## src/rtl/hazard_ctrl.sv

```systemverilog
// hazard_ctrl: pipeline sequencer for the 5-stage datapath (PC/latch enables, flushes, halt, stall count)
//   CLK, RST                 clock and synchronous active-high reset
//   ihit, dhit               I-cache / D-cache completion this cycle
//   memreq_MEM, memread_EX   MEM-stage memory access, EX-stage load
//   destEX, rsID, rtID       register indices used for load-use detection
//   useRt_ID                 ID-stage instruction reads rt
//   brtaken_MEM, halt_MEM    taken branch / HALT resolved in MEM
//   pc_en, en_*, flush_*     PC enable, latch enables and bubble-loads
//   halt, stall_cnt          sticky halt, saturating count of PC-stalled cycles
module hazard_ctrl #(
  parameter int REG_W    = 5,
  parameter int LU_STALL = 1,
  parameter int CNT_W    = 32
) (
  input  logic             CLK,
  input  logic             RST,
  input  logic             ihit,
  input  logic             dhit,
  input  logic             memreq_MEM,
  input  logic             memread_EX,
  input  logic [REG_W-1:0] destEX,
  input  logic [REG_W-1:0] rsID,
  input  logic [REG_W-1:0] rtID,
  input  logic             useRt_ID,
  input  logic             brtaken_MEM,
  input  logic             halt_MEM,
  output logic             pc_en,
  output logic             en_ifid,
  output logic             en_idex,
  output logic             en_exmem,
  output logic             en_memwb,
  output logic             flush_ifid,
  output logic             flush_idex,
  output logic             flush_exmem,
  output logic             halt,
  output logic [CNT_W-1:0] stall_cnt
);
  localparam int LW = LU_STALL > 1 ? $clog2(LU_STALL) : 1;
  typedef enum logic [1:0] {RUN, LUSTALL, DWAIT, HALTED} state_t;
  state_t state, state_d, eff;
  logic [LW-1:0] lu_cnt, lu_d;
  logic dwait, load_use;
  assign dwait    = memreq_MEM & ~dhit;
  assign load_use = memread_EX & (destEX != '0) & ((rsID == destEX) | (useRt_ID & (rtID == destEX)));
  // leaving DWAIT resumes whatever was frozen: a pending load-use bubble run, or plain RUN
  assign eff = (state == DWAIT) ? (lu_cnt != '0 ? LUSTALL : RUN) : state;
  always_comb begin
    state_d     = state;
    lu_d        = lu_cnt;
    pc_en       = 1'b0;
    en_ifid     = 1'b0;
    en_idex     = 1'b0;
    en_exmem    = 1'b0;
    en_memwb    = 1'b0;
    flush_ifid  = 1'b0;
    flush_idex  = 1'b0;
    flush_exmem = 1'b0;
    if (RST) begin
      flush_ifid  = 1'b1;
      flush_idex  = 1'b1;
      flush_exmem = 1'b1;
    end else if (state == HALTED) begin
      state_d = HALTED;
    end else if (dwait) begin
      state_d = DWAIT;
    end else if (halt_MEM) begin
      en_memwb = 1'b1;
      state_d  = HALTED;
    end else if (brtaken_MEM) begin
      {pc_en, en_ifid, en_idex, en_exmem, en_memwb} = '1;
      {flush_ifid, flush_idex, flush_exmem}         = '1;
      lu_d    = '0;
      state_d = RUN;
    end else if (eff == LUSTALL || load_use) begin
      // hold IF/ID and PC, push a bubble into ID/EX, let the load move on
      en_idex    = 1'b1;
      flush_idex = 1'b1;
      en_exmem   = 1'b1;
      en_memwb   = 1'b1;
      lu_d       = eff == LUSTALL ? lu_cnt - 1'b1 : LW'(LU_STALL - 1);
      state_d    = eff == LUSTALL ? (lu_cnt == LW'(1) ? RUN : LUSTALL) : (LU_STALL > 1 ? LUSTALL : RUN);
    end else begin
      {en_ifid, en_idex, en_exmem, en_memwb} = '1;
      pc_en      = ihit;
      flush_ifid = ~ihit;
      state_d    = RUN;
    end
  end
  always_ff @(posedge CLK) begin
    if (RST) begin
      state     <= RUN;
      lu_cnt    <= '0;
      halt      <= 1'b0;
      stall_cnt <= '0;
    end else begin
      state  <= state_d;
      lu_cnt <= lu_d;
      halt   <= halt | (state_d == HALTED);
      if (~pc_en && state != HALTED && ~&stall_cnt) stall_cnt <= stall_cnt + 1'b1;
    end
  end
endmodule
```

## config.mk

```make
export PLATFORM = asap7
export DESIGN_NAME = hazard_ctrl
export DESIGN_NICKNAME = d
export VERILOG_FILES = /design/src/rtl/hazard_ctrl.sv
export SDC_FILE = /design/constraint.sdc
export NUM_CORES = 1
export LEC_CHECK = 0
export ABC_AREA = 0
export BUFFER_PORTS_ARGS = -buffer_cell BUFx4_ASAP7_75t_R
export CAP_MARGIN = 5
export CORE_MARGIN = 0.75
export CORE_UTILIZATION = 44
export CORNER = WC
export CTS_CLUSTER_DIAMETER = 15
export DETAILED_ROUTE_END_ITERATION = 12
export PLACE_DENSITY_LB_ADDON = 0.05
export SYNTH_ARGS = -nofsm -noshare
export SYNTH_HDL_FRONTEND = slang
export SYNTH_SLANG_ARGS = --single-unit
```

## constraint.sdc

```tcl
# times in ps, capacitances in fF
create_clock -name CLK -period 550 [get_ports CLK]
set_input_delay 110 -clock CLK [delete_from_list [all_inputs] [get_ports CLK]]
set_output_delay 110 -clock CLK [all_outputs]
set_load 2 [all_outputs]
```

# --- Word-level counts from Yosys, hierarchy flattened ---
# Index checks and enable logic that the tools add are counted.
classes:
  n_addsub: 2
  eq_ne: 7
  mux: 49
  n_bitwise: 12
  n_reduce_logical: 8
op_table:
  columns: ["operator", "n"]
  rows:
  - ["$mux W1", 44]
  - ["$add A32 B1 Y32 const B", 1]
  - ["$reduce_and A32 Y1", 1]
  - ["$eq A5 B5 Y1", 2]
  - ["$mux W2", 5]
  - ["$eq A2 B2 Y1 const B", 3]
  - ["$not A1 Y1", 6]
  - ["$reduce_bool A5 Y1", 1]
  - ["$and A1 B1 Y1", 4]
  - ["$reduce_and A4 Y1", 1]
  - ["$eq A2 B1 Y1 const B", 1]
  - ["$logic_and A1 B1 Y1", 2]
  - ["$ne A2 B2 Y1 const B", 1]
  - ["$or A1 B1 Y1", 2]
  - ["$reduce_bool A2 Y1", 1]
  - ["$logic_not A1 Y1", 1]
  - ["$logic_or A1 B1 Y1", 1]
  - ["$sub A1 B1 Y1 const B", 1]
word_totals:
  regBits: 36
  output_inout_bits: 41
  word_cells: 82

# --- Depth between registers and ports, before layout ---
# Gate-level depths: netlist (run 1).
depth:
  depth_word: 14
  ltp_mapped: 11
  ltp_nobuf: 8

# --- Least setup slack after synthesis (run 1) ---
# No wires, ideal clock.
synth_path:
  path_type: "register to register"
  start: "reg stall_cnt[1]"
  end: "reg stall_cnt[21]"
  setup_time_ps: 27.3
  arrival_ps: 509.0
  required_time_ps: 522.7
  path_slack_ps: 13.7
  path_stages_with_launch: 10
  synth_period_minus_slack_ps: 536.3
  cell_sequence: "DFFHQNx1 -> OR5x1 -> OR4x1 -> OR3x2 -> OR2x2 -> BUFx3 -> NAND2x1 -> OR4x1 -> OA211x2 -> BUFx3"
synth_between:
  elab_chain_cells: 3
  word_cells_on_any_way: 4
synth_rtl:
  columns: ["element", "line", "text"]
  rows:
  - ["start: declaration", "36", "output logic [CNT_W-1:0] stall_cnt"]
  - ["start signal: assignment", "99", "if (~pc_en && state != HALTED && ~&stall_cnt) stall_cnt <= stall_cnt + 1'b1;"]
  - ["branches (longest 3 deep; another with $add A32 B1 Y32)", null, null]
# Parallel ways; which one is timed is not known.
# A chain may end at the register's enable or synchronous reset.

# --- Worst setup path in the final report (run 1) ---
layout_path:
  start: "reg state[1]"
  end: "out pc_en"
layout_between:
  elab_chain_cells: 10
  word_cells_on_any_way: 11
layout_rtl:
  columns: ["element", "line", "text"]
  rows:
  - ["start: declaration", "40", "state_t state, state_d, eff;"]
  - ["start signal: assignment", "96", "state <= state_d;"]
  - ["$eq A2 B2 Y1", "46", "assign eff = (state == DWAIT) ? (lu_cnt != '0 ? LUSTALL : RUN) : state;"]
  - ["$mux W2", "46", null]
  - ["$eq A2 B1 Y1", "74", "end else if (eff == LUSTALL || load_use) begin"]
  - ["$logic_or A1 B1 Y1", "74", null]
  - ["$mux W1", "74", null]
  - ["$mux W1", "69", "end else if (brtaken_MEM) begin"]
  - ["$mux W1", "66", "end else if (halt_MEM) begin"]
  - ["$mux W1", "64", "end else if (dwait) begin"]
  - ["$mux W1 (*)", "62", "end else if (state == HALTED) begin"]
  - ["$mux W1 (*)", "58", "if (RST) begin"]
  - ["end: declaration", "27", "output logic pc_en,"]
# Every way passes the cells marked *; elsewhere a longest branch is shown, timed or not.

==> metrics.md, run 1 <==
| Metric | Value |
|---|---|
| I/O pins | 65 |
| Synth top cells by count | INVx1 (44), DFFHQNx1 (36), BUFx2 (18) |
| Synth Area per Inst | about 0.12 µm² |
| Crit path kind | reg2out |
| Number of hold violations in the final report | 0 |
| Worst setup SP type | flop |
| Number of DRC markers in iteration 0 | 61 |
| Crit. End Element | output pin |
| Wire length after detailed routing | 733 µm |
| Clock Root Buffer | BUFx2 |
| Synth area leaders | DFFHQNx1 (30%), INVx1 (5.5%), OR5x1 (5.0%) |
| Area growth, synth to finish | 28.73% |
| Least-Margin Pin Slew | 121.0 ps |
| Clk buf depth | 2 |
| Pwr Total | 126.1 µW |
| Crit Path Max Fanout | 2 |
| Num CTS Buffers | 5 |
| Worst IR Drop VDD | around 1.0 mV |
| GRT Total Usage | 8.577% |
| TritonCTS clock tree | built |
| Design area | 44.95 µm² |
| Share of cells above drive strength 1 | 46.67% |
| Main synth FF type | DFFHQNx1 |
| #FFs+latches synth | 36 |
| Count of buffer and inverter cells on the critical path | 2 |
| Starting density of the core | 45.64% |
| Worst hold-check slack | 61.58 ps |
| WL per Instance | 1.670 µm |
| First-pass GRT wire length | 1.227 mm |
| Status | completed |
| Die area | 108.3 µm² |
| Fraction of registers with async set/reset | 0% |
| Clock Latency Late Sink | 78 ps |
| Clock transition at path regs | 47 ps |
| Worst Hold Class | in2reg |
| DP Area | 43.54 µm² |
| DR DRC count | 0 |
| Clock Sinks | 36 |
| Via-per-instance ratio | 6.487 |
| PD cells | 2804 nW/µm² |
| Count leader, synth | INVx1 |
| CP required | 440 ps |
| Setup-failing EPs final | 0 |
| Unrepaired setup endpoints after global routing | true |
| ANT nets after route | 0 |
| DIE HEIGHT | around 10 µm |
| Slew Viols, Final | 0 |
| Placement row count | 32 |
| Core area | 76.52 µm² |
| Worst slew margin | 62.18% |
| Hold buffer count at CTS | 0 |
| Routability cong. | roughly 0.56 |
| Cells after Synth | roughly 290 |
| Worst Path Arrival | 429 ps |
| Mapped Area | approximately 35 µm² |
| Top cell type's share of synthesized area | between 30% and 40% |
| Delay of the slowest cell on the worst path | 92 ps |
| Final min period | 539.2 ps |
| Antenna fix cells | 0 |
| Layout Skew | 9.269 ps |
| Largest area contributor in the netlist | DFFHQNx1 |
| CP Cell Sequence | NOR2x1, AO21x1, OR2x2, OR5x1, AND2x4, INVx6, BUFx6f |
| YS warnings | 1 |
| Max Cap Viol | 0 |
| Final worst-path cycle share | 98.04% |
| Number of global-route vias before repair | approximately 2800 |
| FMAX | 1855 MHz |
| CP max stage cell | DFFHQNx1 |
| Detailed Routing Iterations Pass 1 | 3 |
| Synthesized Nets | approximately 320 |
| Final Net Count | between 300 and 400 |
| Largest net degree at the start of global routing | 23 |
| Leak pwr | 676.6 nW |
| I/O Buffers | 64 |
| Post-synthesis sequential area ratio | 30.06% |
| H-tree lvl count | 2 |
| DPL Wire Length | 579.1 µm |
| Worst path top cell family by delay | simple AND/OR/NAND/NOR gates |
| Grt total ovfl | 0 |
| Synth cell types | 37 |
| Via Count | around 2800 |
| Die X | 10.41 µm |
[stage by stage]
stage               worst slack (ps)  std cells  utilization (%)  TNS (ps)
floorplan                      13.67        291                -         0
global placement              -11.55        424            56.90    -20.47
detailed placement            -12.87        424            56.90    -28.68
CTS                            5.736        438            58.46         0
global route                  -7.391        439            58.75    -17.60
finish                         10.79        439            58.75         0
[report_power, final]
part	internal (mW)	leakage (nW)	switching [mW]	total [mW]
clock	0.0146	9.90	0.0197	0.0343
sequential	0.0620	92.1	0.000548	0.0626
combinational	0.0154	575	0.0132	0.0291
total	0.0920	677	0.0334	0.126
[layer usage]
metal / GRT usage [%] / wire [µm] / vias up
M5: 2.544 / 26 / 0
M1: - / - / 1175
M6: 0 / 0 / 0
M2: 19.59 / 304 / 1490
M7: 0 / 0 / -
M4: 3.587 / 66 / 36
M3: 16.20 / 336 / 147
[kinds of logic after synthesis]
kind of cell / synth area share (%)
buf+inv: 12.99
compound gates: 21.54
simple gates: 30.81
xor+xnor: 4.593
flops: 30.06
[timing repair]
action	in CTS	in global routing
setup buffers	7	1
endpoints found under the setup margin	1	3
pin swaps	3	5
resized for setup	2	5
[cell usage in the layout (no fill, tap or decap), types with 3 or more instances in the layout]
cell type	count
OAI21x1	12
AND4x1	9
OR3x1	14
NAND2x1	7
AOI211x1	4
AO21x1	13
AND2x2	5
BUFx6f	5
OA211x2	12
OA31x2	3
DFFHQNx1	36
OR5x1	15
NOR2x1	14
AND3x1	12
OA21x2	9
BUFx4	62
AOI21x1	3
INVx1	44
XNOR2x2	10
OR2x2	12
BUFx2	42
OR4x1	10
BUFx3	3
[flip-flops by register name (all words and copies together) (netlist names)]
signal	flops
state	2
halt	1
lu_cnt	1
stall_cnt	32
[cell type report]
class / count / area [µm²]
fillers: 455 / 31.57
multi-input cells: 181 / 19.96
clock buffers: 7 / 0.6415
repair buffers: 106 / 9.944
well taps: 64 / 1.866
flip-flops and latches: 36 / 10.50
inverters: 45 / 2.041
[worst paths after layout]
path / from / end / slack (ps) / cells past startpoint
min: RST / stall_cnt[30]$_SDFFE_PP0P_ / 62 / 2
min reg2reg: stall_cnt[30]$_SDFFE_PP0P_ / stall_cnt[30]$_SDFFE_PP0P_ / 92 / 1
max: state[1]$_SDFF_PP0_ / pc_en / 11 / 7
max reg2reg: stall_cnt[4]$_SDFFE_PP0P_ / stall_cnt[26]$_SDFFE_PP0P_ / 21 / 7
Note: power is estimated with default switching activity, not from simulation.
==> run 2: changes to the inputs <==
--- a/config.mk
+++ b/config.mk
@@ -14,6 +14,7 @@
 export CTS_CLUSTER_DIAMETER = 15
 export DETAILED_ROUTE_END_ITERATION = 12
 export PLACE_DENSITY_LB_ADDON = 0.05
+export REMOVE_ABC_BUFFERS = 1
 export SYNTH_ARGS = -nofsm -noshare
 export SYNTH_HDL_FRONTEND = slang
 export SYNTH_SLANG_ARGS = --single-unit
==> metrics.md, run 2 (same netlist as run 1, synthesis figures left out) <==
| Metric | Value |
|---|---|
| Design area | 44.64 µm² (was 44.95 µm²) |
| Unrepaired setup endpoints after global routing | true (unchanged) |
| # fillers | 466 (was 455) |
| Count of buffer and inverter cells on the critical path | 2 (unchanged) |
| Seq pwr share | 50.1% (was 49.7%) |
| Commonest non-fill, non-tap cell in the layout | BUFx4 (unchanged) |
| Area growth, synth to finish | 27.85% (was 28.73%) |
| Crit Path Max Fanout | 3 (was 2) |
| Worst path top cell family by delay | simple AND/OR/NAND/NOR gates (unchanged) |
| Via-per-instance ratio | 6.614 (was 6.487) |
| Largest reg by FF count | stall_cnt (unchanged) |
| Starting density of the core | 45.64% (unchanged) |
| Delay of the slowest cell on the worst path | 99 ps (was 92 ps) |
| Worst slew margin | 61.64% (was 62.18%) |
| Detailed Routing Iterations Pass 1 | 4 (was 3) |
| Clock Sinks | 36 (unchanged) |
| Slew Viols, Final | 0 (unchanged) |
| WL per Instance | 1.703 µm (was 1.670 µm) |
| Number of global-route vias before repair | 2835 (was 2801) |
| GRT Total Usage | 8.399% (was 8.577%) |
| H-tree lvl count | 2 (unchanged) |
| Clk buf depth | 2 (unchanged) |
| FF-to-FF setup slack | 19 ps (was 21 ps) |
| Clock power share | 27.1% (was 27.2%) |
| Worst Path Arrival | 441 ps (was 429 ps) |
| CP required | 440 ps (about the same) |
| CP max stage cell | DFFHQNx1 (unchanged) |
| CP Cell Sequence | NOR2x1, AO21x1, OR2x2, OR5x1, AND2x4, INVx6, BUFx6f (unchanged) |
| Core area | 76.52 µm² (unchanged) |
| Share of cells above drive strength 1 | 46.09% (was 46.67%) |
| Least-Margin Pin Slew | 122.8 ps (was 121.0 ps) |
| DPL Wire Length | 569.9 µm (was 579.1 µm) |
| Worst Hold Class | in2reg (unchanged) |
| Worst setup SP type | flop (unchanged) |
| Number of hold violations in the final report | 0 (unchanged) |
| Commonest cells after routing, fill and taps aside | BUFx4 (62), INVx1 (43), BUFx2 (37) (was BUFx4 (62), INVx1 (44), BUFx2 (42)) |
| Crit. End Element | output pin (unchanged) |
| ANT nets after route | 0 (unchanged) |
| Final Net Count | 395 (was 399) |
| I/O pins | 65 (unchanged) |
| Post-route setup slack | -0.8348 ps (was 10.79 ps) |
| Wire length after detailed routing | 741 µm (was 733 µm) |
| Biggest regs | stall_cnt: 32 flops, state: 2 flops (unchanged) |
| Number of DRC markers in iteration 0 | 44 (was 61) |
| Clock Latency Late Sink | 77 ps (was 78 ps) |
| Clock transition at path regs | 53 ps (was 47 ps) |
| Status | complete, but fails checks (was completed) |
| Combinational power share | 22.9% (was 23.1%) |
| FMAX | 1815 MHz (was 1855 MHz) |
| Antenna fix cells | 0 (unchanged) |
| Final worst-path cycle share | 100.2% (was 98.04%) |
| Placement row count | 32 (unchanged) |
| Violated checks | setup timing |
| Switching power | 32.97 µW (was 33.39 µW) |
| Layout Cells excl Fill | 435 (was 439) |
| Placed insts | 420 (was 424) |
| Largest register FFs | 32 (unchanged) |
| DP Area | 43.26 µm² (was 43.54 µm²) |
| Via Count | 2877 (was 2848) |
| DR DRC count | 0 (unchanged) |
| TritonCTS clock tree | built (unchanged) |
| Grt total ovfl | 0 (unchanged) |
| I/O Buffers | 64 (unchanged) |
| DIE HEIGHT | 10.41 µm (unchanged) |
| Setup-failing EPs final | 1 (was 0) |
| Num CTS Buffers | 5 (unchanged) |
| Hold buffer count at CTS | 0 (unchanged) |
| Net Sw Frac | 26.35% (was 26.49%) |
| First-pass GRT wire length | 1.218 mm (was 1.227 mm) |
| Final min period | 550.8 ps (was 539.2 ps) |
| Crit path kind | reg2out (unchanged) |
| Leak pwr | 671.4 nW (was 676.6 nW) |
| Clock Root Buffer | BUFx2 (unchanged) |
| Layout Skew | 9.741 ps (was 9.269 ps) |
| Largest net degree at the start of global routing | 23 (unchanged) |
| Internal | 91.49 µW (was 91.99 µW) |
| Die X | 10.41 µm (unchanged) |
| Post-layout util | 58.35% (was 58.75%) |
| Worst IR Drop VDD | 0.9245 mV (was 1.022 mV) |
| Routability cong. | 0.5488 (was 0.5607) |
| PD cells | 2803 nW/µm² (was 2804 nW/µm²) |
| Die area | 108.3 µm² (unchanged) |
| Max Cap Viol | 0 (unchanged) |
| Setup TNS Final | -0.8348 ps (was 0 ps) |
[run 2: layer usage]
metal  part of all wire [%]  routed length [µm]  GRT usage (%)
M5                      3.5                  26          2.352
M3                       49                 366          17.43
M4                      6.7                  50          2.515
M7                        0                   0              0
M6                        0                   0              0
M2                       40                 296          18.35
[run 2: final cells by class]
class	count	area, µm²	share of cell area, %
clock buffer	7	0.6415	1.437
inverter	45	2.056	4.605
multi-input combinational	181	19.95	44.68
sequential	36	10.50	23.51
tap	64	1.866	4.180
timing repair buffer	102	9.637	21.59
[run 2: repair_timing]
item                                    in CTS  in global routing
resized for setup                            2                  4
setup buffers                                6                  2
endpoints found under the setup margin       2                  3
pin swaps                                    2                  0
[run 2: final timing paths]
| path | startpoint | end | cells past startpoint |
|---|---|---|---|
| worst max-delay path | state[0]$_SDFF_PP0_ | pc_en | 7 |
| worst max register to register | state[0]$_SDFF_PP0_ | stall_cnt[18]$_SDFFE_PP0P_ | 11 |
| worst min-delay path | RST | stall_cnt[20]$_SDFFE_PP0P_ | 2 |
| worst min register to register | stall_cnt[18]$_SDFFE_PP0P_ | stall_cnt[18]$_SDFFE_PP0P_ | 1 |
[run 2: per-stage QoR]
stage / hold WS (ps) / power, mW / setup WS, ps
after detailed placement: 91.06 / 0.09264 / -10.88
after global placement: 90.58 / 0.09258 / -10.20
after CTS: 57.45 / 0.1251 / -0.7104
final: 59.38 / 0.1251 / -0.8348
after global routing: 57.00 / 0.1285 / -18.44
after floorplan: 84.31 / 0.08000 / -20.05
[run 2: power groups by stage]
stage | sequential [mW] | clock [mW] | combinational, mW
floorplan | 0.0659 | 0 | 0.0141
global placement | 0.0654 | 0 | 0.0271
detailed placement | 0.0655 | 0 | 0.0272
CTS | 0.0626 | 0.0342 | 0.0283
global route | 0.0627 | 0.0358 | 0.0300
finish | 0.0626 | 0.0339 | 0.0286
[run 2: worst register-to-register path, stage by stage, from the launching register on]
cell and delay, ps:
DFFHQNx1 99, BUFx3 37, INVx2 9, OR3x1 51, AND5x1 44, AOI22x1 33
AND2x4 43, INVx6 12, BUFx2 35, BUFx6f 33, OR5x1 81, AOI221x1 27
